`config.mk`:
```
export PLATFORM = ihp-sg13g2
export DESIGN_NAME = booth_dp
export DESIGN_NICKNAME = d
export VERILOG_FILES = /design/src/rtl/booth_dp.sv
export SDC_FILE = /design/constraint.sdc
export NUM_CORES = 1
export LEC_CHECK = 0
export BUFFER_PORTS_ARGS = -buffer_cell sg13g2_buf_2
export CAP_MARGIN = 0
export CORE_UTILIZATION = 46
export CTS_CLUSTER_DIAMETER = 60
export DETAILED_ROUTE_END_ITERATION = 6
export GPL_TIMING_DRIVEN = 0
export PLACE_DENSITY_LB_ADDON = 0.12
export SYNTH_ARGS = -nofsm -noshare
export SYNTH_HDL_FRONTEND = slang
export SYNTH_SLANG_ARGS = --single-unit
```
`constraint.sdc`:
```
create_clock -name clk -period 2.44 [get_ports clk]
set_input_delay 0.488 -clock clk [delete_from_list [all_inputs] [get_ports clk]]
set_output_delay 0.488 -clock clk [all_outputs]
set_load 0.03 [all_outputs]
```
`src/rtl/booth_dp.sv`:
```
// Radix-2 Booth multiplier datapath: M, guarded accumulator A, multiplier Q,
// guard bit Q-1 and iteration counter, driven by an 8-bit micro-op control word.
module booth_dp #(
    parameter int unsigned W = 8
) (
    input  logic         clk,
    input  logic         rst,
    input  logic [W-1:0] inbus,
    input  logic [7:0]   c,
    output logic [W-1:0] outbus,
    output logic         q0,
    output logic         qm,
    output logic         count
);

    localparam int unsigned CW = $clog2(W);

    logic [W-1:0]  m_q, m_d;
    logic [W:0]    a_q, a_d;
    logic [W-1:0]  q_q, q_d;
    logic          qm1_q, qm1_d;
    logic [CW-1:0] cnt_q, cnt_d;
    logic [W-1:0]  outbus_q, outbus_d;

    logic [W:0]    m_ext;
    logic [W:0]    a_sum;
    logic [W:0]    a_pre;
    logic          cnt_last;

    assign cnt_last = (cnt_q == CW'(W - 1));

    always_comb begin
        m_d      = m_q;
        a_d      = a_q;
        q_d      = q_q;
        qm1_d    = qm1_q;
        cnt_d    = cnt_q;
        outbus_d = outbus_q;

        m_ext = {m_q[W-1], m_q};
        a_sum = c[3] ? (a_q - m_ext) : (a_q + m_ext);
        a_pre = c[2] ? a_sum : a_q;

        // The shift consumes the post-add accumulator, giving a fused Booth step.
        if (c[4]) begin
            a_d   = {a_pre[W], a_pre[W:1]};
            q_d   = {a_pre[0], q_q[W-1:1]};
            qm1_d = q_q[0];
        end else if (c[2]) begin
            a_d = a_pre;
        end

        if (c[1]) begin
            q_d = inbus;
        end

        if (c[5]) begin
            cnt_d = cnt_last ? '0 : cnt_q + CW'(1);
        end

        if (c[0]) begin
            m_d   = inbus;
            a_d   = '0;
            qm1_d = 1'b0;
            cnt_d = '0;
        end

        if (c[6]) begin
            outbus_d = a_q[W-1:0];
        end else if (c[7]) begin
            outbus_d = q_q;
        end
    end

    always_ff @(posedge clk or posedge rst) begin
        if (rst) begin
            m_q      <= '0;
            a_q      <= '0;
            q_q      <= '0;
            qm1_q    <= 1'b0;
            cnt_q    <= '0;
            outbus_q <= '0;
        end else begin
            m_q      <= m_d;
            a_q      <= a_d;
            q_q      <= q_d;
            qm1_q    <= qm1_d;
            cnt_q    <= cnt_d;
            outbus_q <= outbus_d;
        end
    end

    assign outbus = outbus_q;
    assign q0     = q_q[0];
    assign qm     = qm1_q;
    assign count  = cnt_last;

endmodule

```
==> results of run 1 <==
## placed cells by master, fill, tap and decap left out, types with 3 or more instances in the layout
cell	count
sg13g2_nand3_1	7
sg13g2_buf_4	10
sg13g2_a221oi_1	4
sg13g2_o21ai_1	29
sg13g2_nand4_1	3
sg13g2_xnor2_1	14
sg13g2_a21oi_1	24
sg13g2_dfrbpq_1	37
sg13g2_buf_2	28
sg13g2_mux2_1	8
sg13g2_nor2_1	23
sg13g2_a22oi_1	3
sg13g2_nor3_1	3
sg13g2_buf_1	26
sg13g2_and2_1	11
sg13g2_nand2_1	36
sg13g2_nor2b_1	11
sg13g2_xor2_1	8
sg13g2_a21o_1	4
sg13g2_or3_1	3
sg13g2_inv_1	13
## registers in the layout, indices dropped and copies added (netlist names)
register and flops:
q_q 8, qm 1, cnt_q 3, outbus 8, m_q 8, a_q 9
## cell usage after synthesis, types with 3 or more instances
cell,count,share of area
sg13g2_a221oi_1,4,0.015
sg13g2_and2_1,11,0.025
sg13g2_inv_1,10,0.014
sg13g2_nor3_1,3,0.0069
sg13g2_mux2_1,8,0.037
sg13g2_a21oi_1,24,0.055
sg13g2_dfrbpq_1,37,0.46
sg13g2_or3_1,3,0.0097
sg13g2_nor2_1,23,0.042
sg13g2_nor2b_1,11,0.025
sg13g2_buf_1,9,0.017
sg13g2_a21o_1,4,0.013
sg13g2_o21ai_1,29,0.067
sg13g2_a22oi_1,3,0.0083
sg13g2_nand4_1,3,0.0083
sg13g2_xnor2_1,14,0.052
sg13g2_nand3_1,7,0.016
sg13g2_nand2_1,36,0.066
sg13g2_xor2_1,8,0.030
## kinds of logic after synthesis
logic type	Yosys count
AO/OA/AOI/OAI	64
flip-flops	37
XOR/XNOR	22
multiplexers	8
AND/OR/NAND/NOR	103
buffers and inverters	22
## stage by stage
stage               setup slack, ps  cell area, µm²   util  hold WS (ps)
finish                          201            4450  0.532           316
global route                   3.05            4450  0.532           342
CTS                             239            4450  0.532           320
detailed placement             8.64            4300  0.515           309
global placement               87.3            4180  0.500           289
floorplan                       443            3930      -           290
## power by group
part           switching (mW)  total [mW]  internal, mW
Clock                   0.134       0.272         0.139
Sequential             0.0443       0.959         0.914
Combinational           0.184       0.330         0.145
Total                   0.362        1.56          1.20
## per-layer routing
metal	global-route usage	wire, µm	vias to the layer above
Metal1	-	-	1009
Metal2	0.167	3750	814
Metal3	0.111	3380	22
Metal4	0.00177	173	0
Metal5	0	0	-
## critical path: stages
cell and delay [ps]:
sg13g2_buf_2 80, sg13g2_buf_1 110, sg13g2_buf_1 160, sg13g2_o21ai_1 220, sg13g2_nand4_1 230, sg13g2_o21ai_1 190, sg13g2_o21ai_1 90, sg13g2_a221oi_1 250
sg13g2_mux2_1 220, sg13g2_xnor2_1 110, sg13g2_a21o_1 130, sg13g2_a21oi_1 60
## cell type report
type | instances | area, µm²
fillers | 503 | 3910
multi-input cells | 197 | 1950
flip-flops and latches | 37 | 1810
repair buffers | 44 | 368
clock buffers | 9 | 131
plain buffers | 12 | 112
inverters | 10 | 54.4
clock inverters | 3 | 16.3
## worst max path at each step
stage,cells past startpoint,slack (ps),end
after detailed placement,12,9,a_q[7]$_DFFE_PP0P_
after floorplan,10,440,a_q[6]$_DFFE_PP0P_
after global placement,11,90,a_q[6]$_DFFE_PP0P_
after global routing,12,3,a_q[7]$_DFFE_PP0P_
after CTS,12,240,a_q[7]$_DFFE_PP0P_
final,12,200,a_q[7]$_DFFE_PP0P_
==> impl_table.tex, run 1 <==
\begin{tabular}{lr}
\hline
Metric & Value \\
\hline
\multicolumn{2}{l}{\textbf{Floorplanning}} \\
Initial core utilization & 0.470 \\
Area of the die & approximately 16000 µm² \\
Die X & 127 µm \\
Total core area & 8360 µm² \\
Std-Cell Rows & 24 \\
Well tap count & 0 \\
Vertical extent of the die & approximately 130 µm \\
I/O pin count & 29 \\
\multicolumn{2}{l}{\textbf{Worst setup path}} \\
Top fanout value on the critical path & 8 \\
R2r endpoint & a\_q[7]\$\_DFFE\_PP0P\_ \\
Worst setup startpoint & c[3] \\
Startpoint class of the critical path & input port \\
Setup CP Type & in2reg \\
Worst endpoint data arrival time & 2340 ps \\
Worst flop-to-flop path startpoint & m\_q[0]\$\_DFFE\_PP0P\_ \\
CP Data Required Time & 2540 ps \\
Setup slack, reg-to-reg & 350 ps \\
Number of cells on the worst reg-to-reg path & 11 \\
Kind of end point of the critical path & flop \\
\multicolumn{2}{l}{\textbf{Layout}} \\
P\&R area growth vs syn & 13.1\% \\
Count of placed standard cells in the final layout, fillers left out & roughly 310 \\
Inserted Diodes & 0 \\
Fraction of layout instances using a drive strength above 1 & 0.131 \\
Fin nets & approximately 330 \\
\multicolumn{2}{l}{\textbf{Routing}} \\
DRC errors left & 0 \\
Drt pass-1 iters & 4 \\
Total wire length after detailed routing & 7300 µm \\
Number of nets still failing antenna checks after routing & 0 \\
Initial detailed-routing violation count & between 100 and 150 \\
Routed vias/inst & 5.91 \\
Via Count & $\sim$1800 \\
Post-DR wirelength/cell & 23.4 µm \\
\multicolumn{2}{l}{\textbf{Hold path}} \\
Endpoint of the worst hold path & m\_q[0]\$\_DFFE\_PP0P\_ \\
Startpoint of the most critical hold path & m\_q[0]\$\_DFFE\_PP0P\_ \\
Hold Path Cell Cnt & 1 \\
Worst Hold Class & reg2reg \\
\multicolumn{2}{l}{\textbf{Power}} \\
Reported leakage power & 261 nW \\
PD cells & 351 nW/µm² \\
Worst vdd rail ir drop & 2730 µV \\
Total power & around 1.6 mW \\
\multicolumn{2}{l}{\textbf{Logic synthesis}} \\
Cells after Synth & 256 \\
Post-Synthesis Cell Area & 3930 µm² \\
Flip-flop and latch count after synthesis & 37 \\
Post-synth top flop & sg13g2\_dfrbpq\_1 \\
Xor-xnor portion of the synthesized cell area & 0.0812 \\
Portion of the post-synthesis area used by sequential elements & 0.461 \\
Yosys warnings & 1 \\
Combinational family with the most area after synthesis & simple AND/OR/NAND/NOR gates \\
Net count of the mapped netlist & 274 \\
Mean cell area of the mapped netlist & between 15 and 20 µm² \\
Compound-cell area share of the yosys netlist & 0.158 \\
Simple-gate portion of the synthesized area & 0.220 \\
Multiplexer fraction of the synthesized cell area & 0.0369 \\
Count of distinct cell types in the synthesized netlist & 28 \\
\multicolumn{2}{l}{\textbf{Timing}} \\
Relative max-transition margin & 0.853 \\
Final critical path time including I/O delays and setup & 2240 ps \\
Tcrit/Tclk final & 0.918 \\
Pin slew with the least headroom to its limit & 367 ps \\
Number of pins exceeding their max-slew limit in the final report & 0 \\
Final Hold Fails & 0 \\
Total negative setup slack & 0 ps \\
Worst clock skew & $\sim$6.1 ps \\
Number of max-fanout violations in the final report & 0 \\
Peak Freq & $\sim$450 MHz \\
Setup violation total in the final timing report & 0 \\
Setup repair after global routing missed its margin & no \\
\multicolumn{2}{l}{\textbf{CTS}} \\
Worst-case clock buffer depth & 2 \\
Total of hold buffers inserted after clock tree synthesis & 0 \\
CTS H-Tree Depth & 3 \\
Clock transition at the register clock pins on the worst setup and hold paths after CTS & 40 ps \\
Root buffer cell & sg13g2\_buf\_4 \\
Number of buffers inserted by post-CTS setup repair & 0 \\
CTS Buf Count & 9 \\
Clock sink count & 37 \\
Post-CTS sizing & 0 \\
Clock tree from TritonCTS & done \\
Worst-Skew Late Latency & between 200 and 250 ps \\
\multicolumn{2}{l}{\textbf{Placement}} \\
Input/output buffers & 27 \\
Post-DP HPWL & between 5000 and 6000 µm \\
Placed Cells incl. Taps & 300 \\
Routability congestion estimate from global placement & roughly 0.48 \\
\multicolumn{2}{l}{\textbf{Flow run}} \\
Max-cap viol count & 0 \\
\multicolumn{2}{l}{\textbf{Global route}} \\
Total global routing track utilization & 0.0682 \\
Via count of the first global-routing pass & between 1500 and 2000 \\
First-pass GRT wire length & around 12000 µm \\
Maximum number of pins on one net before global-route repair & 9 \\
Initial antenna violation count & 0 \\
GRT Residual Overflow & 0 \\
\multicolumn{2}{l}{\textbf{Run status}} \\
Status & finished, final reports clean \\
\hline
\end{tabular}
Power figures use the tool's default switching activity.
==> run 2, diff against run 1 <==
Clock period 2.44 ns to 2.1 ns, I/O delays scaled along.
==> impl_table.tex, run 2 (synthesis results as in run 1) <==
\begin{tabular}{lr}
\hline
Metric & Value \\
\hline
\multicolumn{2}{l}{\textbf{Routing}} \\
Wl on Metal2 & 3810 µm \\
DRC errors left & 0 \\
Post-DR wirelength/cell & 23.1 µm \\
Metal3 WL post-DR & between 3000 and 4000 µm \\
Drt pass-1 iters & 4 \\
Via Count & 1873 \\
Metal4 wire len & 175 µm \\
Number of nets still failing antenna checks after routing & 0 \\
Initial detailed-routing violation count & 135 \\
Total wire length after detailed routing & roughly 7400 µm \\
Routed vias/inst & approximately 5.9 \\
\multicolumn{2}{l}{\textbf{CTS}} \\
Worst-Skew Late Latency & 220 ps \\
Clock tree from TritonCTS & done \\
Clock transition at the register clock pins on the worst setup and hold paths after CTS & 40 ps \\
CTS Buf Count & 9 \\
Root buffer cell & sg13g2\_buf\_4 \\
Worst-case clock buffer depth & 2 \\
Total of hold buffers inserted after clock tree synthesis & 0 \\
CTS H-Tree Depth & 3 \\
Clock sink count & 37 \\
\multicolumn{2}{l}{\textbf{Timing}} \\
Worst Setup Slack, final & 167 ps \\
Final critical path time including I/O delays and setup & 1930 ps \\
Total negative setup slack & 0 ps \\
Setup violation total in the final timing report & 0 \\
Number of max-fanout violations in the final report & 0 \\
Peak Freq & 517 MHz \\
Tcrit/Tclk final & 0.920 \\
Worst clock skew & around 7.0 ps \\
Final Hold Fails & 0 \\
Number of pins exceeding their max-slew limit in the final report & 0 \\
Relative max-transition margin & 0.892 \\
Pin slew with the least headroom to its limit & about 270 ps \\
Hold Slack & 317 ps \\
\multicolumn{2}{l}{\textbf{Floorplanning}} \\
Std-Cell Rows & 24 \\
Well tap count & 0 \\
I/O pin count & 29 \\
Total core area & between 8000 and 9000 µm² \\
Initial core utilization & 0.470 \\
Area of the die & 16200 µm² \\
Die X & 127 µm \\
Vertical extent of the die & 127 µm \\
\multicolumn{2}{l}{\textbf{Layout}} \\
Fin nets & 337 \\
Inserted Diodes & 0 \\
Fraction of layout instances using a drive strength above 1 & 0.141 \\
Number of fill cells & between 400 and 500 \\
Leading cell type in the layout, fill and taps excluded & sg13g2\_dfrbpq\_1 \\
Flip-flop count of the largest register, all copies and words added & 9 \\
Most used cells in the layout excluding fill and tap cells & sg13g2\_dfrbpq\_1, sg13g2\_nand2\_1, sg13g2\_buf\_1 \\
P\&R area growth vs syn & 15.4\% \\
Top reg by flops & a\_q \\
Final std cell area, no fill & 4540 µm² \\
\multicolumn{2}{l}{\textbf{Placement}} \\
Routability congestion estimate from global placement & 0.478 \\
Post-DP HPWL & between 5000 and 6000 µm \\
Pre-CTS setup slack & -263 ps \\
Placement-stage cell area & 4300 µm² \\
Input/output buffers & 27 \\
\multicolumn{2}{l}{\textbf{Flow run}} \\
Max-cap viol count & 0 \\
\multicolumn{2}{l}{\textbf{Global route}} \\
Via count of the first global-routing pass & 1971 \\
GRT Residual Overflow & 0 \\
Maximum number of pins on one net before global-route repair & 9 \\
Initial antenna violation count & 0 \\
First-pass GRT wire length & 11900 µm \\
Total global routing track utilization & 0.0682 \\
\multicolumn{2}{l}{\textbf{Worst setup path}} \\
Top fanout value on the critical path & 8 \\
CP Data Required Time & $\sim$2200 ps \\
Kind of end point of the critical path & flop \\
Startpoint class of the critical path & input port \\
Worst endpoint data arrival time & 2040 ps \\
Setup CP Type & in2reg \\
\multicolumn{2}{l}{\textbf{Power}} \\
Worst vdd rail ir drop & 3170 µV \\
Reported leakage power & around 260 nW \\
PD cells & between 400 and 500 nW/µm² \\
Total power & 1.83 mW \\
\multicolumn{2}{l}{\textbf{Run status}} \\
Status & finished, final reports clean \\
\multicolumn{2}{l}{\textbf{Hold path}} \\
Worst Hold Class & reg2reg \\
\hline
\end{tabular}
[run 2: cell types whose count changed in the layout (fill, tap and decap cells not counted), sizes merged]
cell  before  now
buf       65   73
[run 2: layout make-up]
class	instances	area, µm²	area share
multi-input combinational	197	1950	0.430
inverter	10	54.4	0.0120
clock inverter	3	16.3	0.00360
clock buffer	9	131	0.0288
buffer	12	129	0.0284
timing repair buffer	52	443	0.0975
sequential	37	1810	0.399
[run 2: path summary, 6_finish.rpt]
| kind | startpoint | end | slack (ps) | cells past startpoint |
|---|---|---|---|---|
| max in group asynchronous | rst | outbus[0]$_DFFE_PP0P_ | 1100 | 4 |
| hold reg to reg | m_q[0]$_DFFE_PP0P_ | m_q[0]$_DFFE_PP0P_ | 320 | 1 |
| setup reg to reg | m_q[0]$_DFFE_PP0P_ | a_q[7]$_DFFE_PP0P_ | 220 | 12 |
| setup / recovery | c[3] | a_q[7]$_DFFE_PP0P_ | 170 | 13 |
| min in group asynchronous | rst | q_q[7]$_DFFE_PP0P_ | 680 | 3 |
| hold / removal | m_q[0]$_DFFE_PP0P_ | m_q[0]$_DFFE_PP0P_ | 320 | 1 |
[run 2: critical path: stages]
cell and delay, ps:
sg13g2_buf_4 70, sg13g2_buf_8 80, sg13g2_buf_4 90, sg13g2_o21ai_1 160
sg13g2_nand4_1 200, sg13g2_o21ai_1 180, sg13g2_o21ai_1 100, sg13g2_a221oi_1 200
sg13g2_buf_1 130, sg13g2_a21o_1 70, sg13g2_nand3_1 100, sg13g2_xnor2_1 140
sg13g2_a21oi_1 80
[run 2: what timing repair did]
action	4_1_cts	5_1_grt
pin swaps	2	8
cloned	0	0
setup endpoints to repair	2	4
setup buffers	1	7
resized for setup	0	6
[run 2: power by group]
part | switching (mW) | internal [mW] | total (mW)
registers | 0.0515 | 1.06 | 1.11
logic | 0.218 | 0.179 | 0.397
clock network | 0.156 | 0.161 | 0.317
total | 0.425 | 1.40 | 1.83
[run 2: routing by layer]
metal,vias to the layer above,share of wire,track usage
Metal5,-,0,0
Metal4,0,0.024,0.00177
Metal3,26,0.46,0.111
Metal2,822,0.52,0.167
Metal1,1025,-,-
[run 2: stage by stage]
step                instances   util
CTS                       313  0.533
floorplan                 256      -
finish                    320  0.543
detailed placement        300  0.515
global route              320  0.543
global placement          283  0.500
==> run 3, diff against run 2 <==
Settings changed: CORE_UTILIZATION 46 to 40, CTS_CLUSTER_DIAMETER 60 to default.
==> impl_table.tex, run 3 (synthesis results as in run 1) <==
\begin{tabular}{lr}
\hline
Metric & Value \\
\hline
\multicolumn{2}{l}{\textbf{Run status}} \\
Status & finished, final reports clean \\
\multicolumn{2}{l}{\textbf{CTS}} \\
Clock transition at the register clock pins on the worst setup and hold paths after CTS & 40 ps \\
Root buffer cell & sg13g2\_buf\_4 \\
Worst-case clock buffer depth & 2 \\
CTS H-Tree Depth & 3 \\
Worst-Skew Late Latency & around 220 ps \\
Clock tree from TritonCTS & done \\
CTS Buf Count & 9 \\
Clock sink count & 37 \\
\multicolumn{2}{l}{\textbf{Floorplanning}} \\
Std-Cell Rows & 25 \\
Area of the die & 18000 µm² \\
Well tap count & 0 \\
Die X & 134 µm \\
I/O pin count & 29 \\
Total core area & about 9300 µm² \\
Vertical extent of the die & 134 µm \\
Initial core utilization & 0.421 \\
\multicolumn{2}{l}{\textbf{Placement}} \\
Post-DP HPWL & 6210 µm \\
Input/output buffers & 27 \\
Placed Cells incl. Taps & 300 \\
Pre-CTS setup slack & -277 ps \\
Routability congestion estimate from global placement & 0.484 \\
\multicolumn{2}{l}{\textbf{Power}} \\
Worst vdd rail ir drop & $\sim$2800 µV \\
Reported leakage power & 313 nW \\
PD cells & 404 nW/µm² \\
\multicolumn{2}{l}{\textbf{Routing}} \\
Post-DR wirelength/cell & 24.4 µm \\
Metal3 WL post-DR & 3660 µm \\
Wl on Metal2 & between 4000 and 5000 µm \\
Routed vias/inst & 5.81 \\
Drt pass-1 iters & 4 \\
Metal4 wire len & 52 µm \\
DRC errors left & 0 \\
Number of nets still failing antenna checks after routing & 0 \\
Via Count & 1918 \\
Initial detailed-routing violation count & 100 \\
Total wire length after detailed routing & between 8000 and 9000 µm \\
\multicolumn{2}{l}{\textbf{Worst setup path}} \\
Worst setup startpoint & m\_q[0]\$\_DFFE\_PP0P\_ \\
Crit path largest cell delay & 220 ps \\
Number of buffer and inverter stages on the critical path & 2 \\
Setup slack, reg-to-reg & roughly 200 ps \\
Worst flop-to-flop path startpoint & m\_q[0]\$\_DFFE\_PP0P\_ \\
Kind of end point of the critical path & flop \\
Worst endpoint data arrival time & 2000 ps \\
Top fanout value on the critical path & 8 \\
Number of cells on the worst reg-to-reg path & 12 \\
R2r endpoint & a\_q[6]\$\_DFFE\_PP0P\_ \\
Slowest stage cell, crit path & sg13g2\_nor4\_2 \\
Most prevalent standard cell on the critical path & sg13g2\_a221oi\_1 \\
Setup CP Type & reg2reg \\
Cell chain of the critical path & buf\_2, nor4\_2, buf\_1, or3\_1, nand2\_1, nor2\_1, a221oi\_1, a221oi\_1, mux2\_1, xnor2\_1, a21o\_1, a21oi\_1 \\
CP Data Required Time & 2200 ps \\
Worst path top cell family by delay & simple AND/OR/NAND/NOR gates \\
Startpoint class of the critical path & flop \\
\multicolumn{2}{l}{\textbf{Timing}} \\
Pin slew with the least headroom to its limit & 241 ps \\
Setup violation total in the final timing report & 0 \\
Final Hold Fails & 0 \\
Relative max-transition margin & 0.904 \\
Number of pins exceeding their max-slew limit in the final report & 0 \\
Setup repair after global routing missed its margin & no \\
Peak Freq & between 500 and 600 MHz \\
Total negative setup slack & 0 ps \\
Hold Slack & 299 ps \\
Worst clock skew & 4.14 ps \\
Final critical path time including I/O delays and setup & 1900 ps \\
Number of max-fanout violations in the final report & 0 \\
Worst Setup Slack, final & 200 ps \\
Tcrit/Tclk final & 0.905 \\
\multicolumn{2}{l}{\textbf{Global route}} \\
Maximum number of pins on one net before global-route repair & 9 \\
First-pass GRT wire length & 12400 µm \\
Via count of the first global-routing pass & 1952 \\
GRT Residual Overflow & 0 \\
Total global routing track utilization & 0.0622 \\
Initial antenna violation count & 0 \\
\multicolumn{2}{l}{\textbf{Layout}} \\
Flip-flop count of the largest register, all copies and words added & 9 \\
P\&R area growth vs syn & 17.0\% \\
Most used cells in the layout excluding fill and tap cells & sg13g2\_buf\_1, sg13g2\_dfrbpq\_1, sg13g2\_nand2\_1 \\
Count of placed standard cells in the final layout, fillers left out & 330 \\
Fraction of layout instances using a drive strength above 1 & 0.145 \\
Top reg by flops & a\_q \\
Fin nets & 347 \\
Leading cell type in the layout, fill and taps excluded & sg13g2\_buf\_1 \\
Inserted Diodes & 0 \\
\multicolumn{2}{l}{\textbf{Hold path}} \\
Endpoint of the worst hold path & qm\$\_DFFE\_PP0P\_ \\
Worst Hold Class & reg2reg \\
Hold Path Cell Cnt & 2 \\
Startpoint of the most critical hold path & qm\$\_DFFE\_PP0P\_ \\
\multicolumn{2}{l}{\textbf{Flow run}} \\
Max-cap viol count & 0 \\
\hline
\end{tabular}
run 3: tightest hold or removal path, cell delays in order, from the launching register on:
cell             delay [ps]
sg13g2_dfrbpq_1         180
sg13g2_nand2_1           30
sg13g2_a21oi_1           50
run 3: report_power, final:
group / switching [mW] / internal, mW
clock network: 0.159 / 0.161
registers: 0.0542 / 1.06
logic: 0.231 / 0.191
total: 0.444 / 1.41
run 3: layout make-up:
class	count	area (µm²)
clock inverters	3	16.3
flip-flops and latches	37	1810
repair buffers	63	523
fillers	574	4740
multi-input cells	197	1960
clock buffers	9	131
plain buffers	11	105
inverters	10	54.4
run 3: per-layer routing:
metal	part of all wire	vias to the layer above	track usage
Metal1	-	1048	-
Metal2	0.54	860	0.145
Metal3	0.45	10	0.107
Metal4	0.0065	0	0.00130
Metal5	0	-	0
run 3: worst max-delay path by stage:
stage / endpoint / slack [ps] / cells after the start
after floorplan: a_q[6]$_DFFE_PP0P_ / 170 / 10
after global placement: a_q[6]$_DFFE_PP0P_ / -160 / 11
after detailed placement: a_q[7]$_DFFE_PP0P_ / -280 / 12
after CTS: a_q[7]$_DFFE_PP0P_ / 20 / 13
after global routing: a_q[8]$_DFFE_PP0P_ / 20 / 13
final: a_q[6]$_DFFE_PP0P_ / 200 / 12
run 3: stage by stage:
step / instance area (µm²) / utilization / power, mW
after floorplan: 3930 / - / 1.40
after global placement: 4180 / 0.447 / 1.50
after detailed placement: 4300 / 0.460 / 1.51
after CTS: 4460 / 0.477 / 1.84
after global routing: 4600 / 0.493 / 1.95
final: 4600 / 0.493 / 1.86
run 3: what timing repair did:
item	in CTS	in global routing
gates resized for setup	0	5
setup endpoints to repair	2	5
hold endpoints to repair	0	0
hold buffers	0	0
pin swaps	1	14
setup buffers	1	18
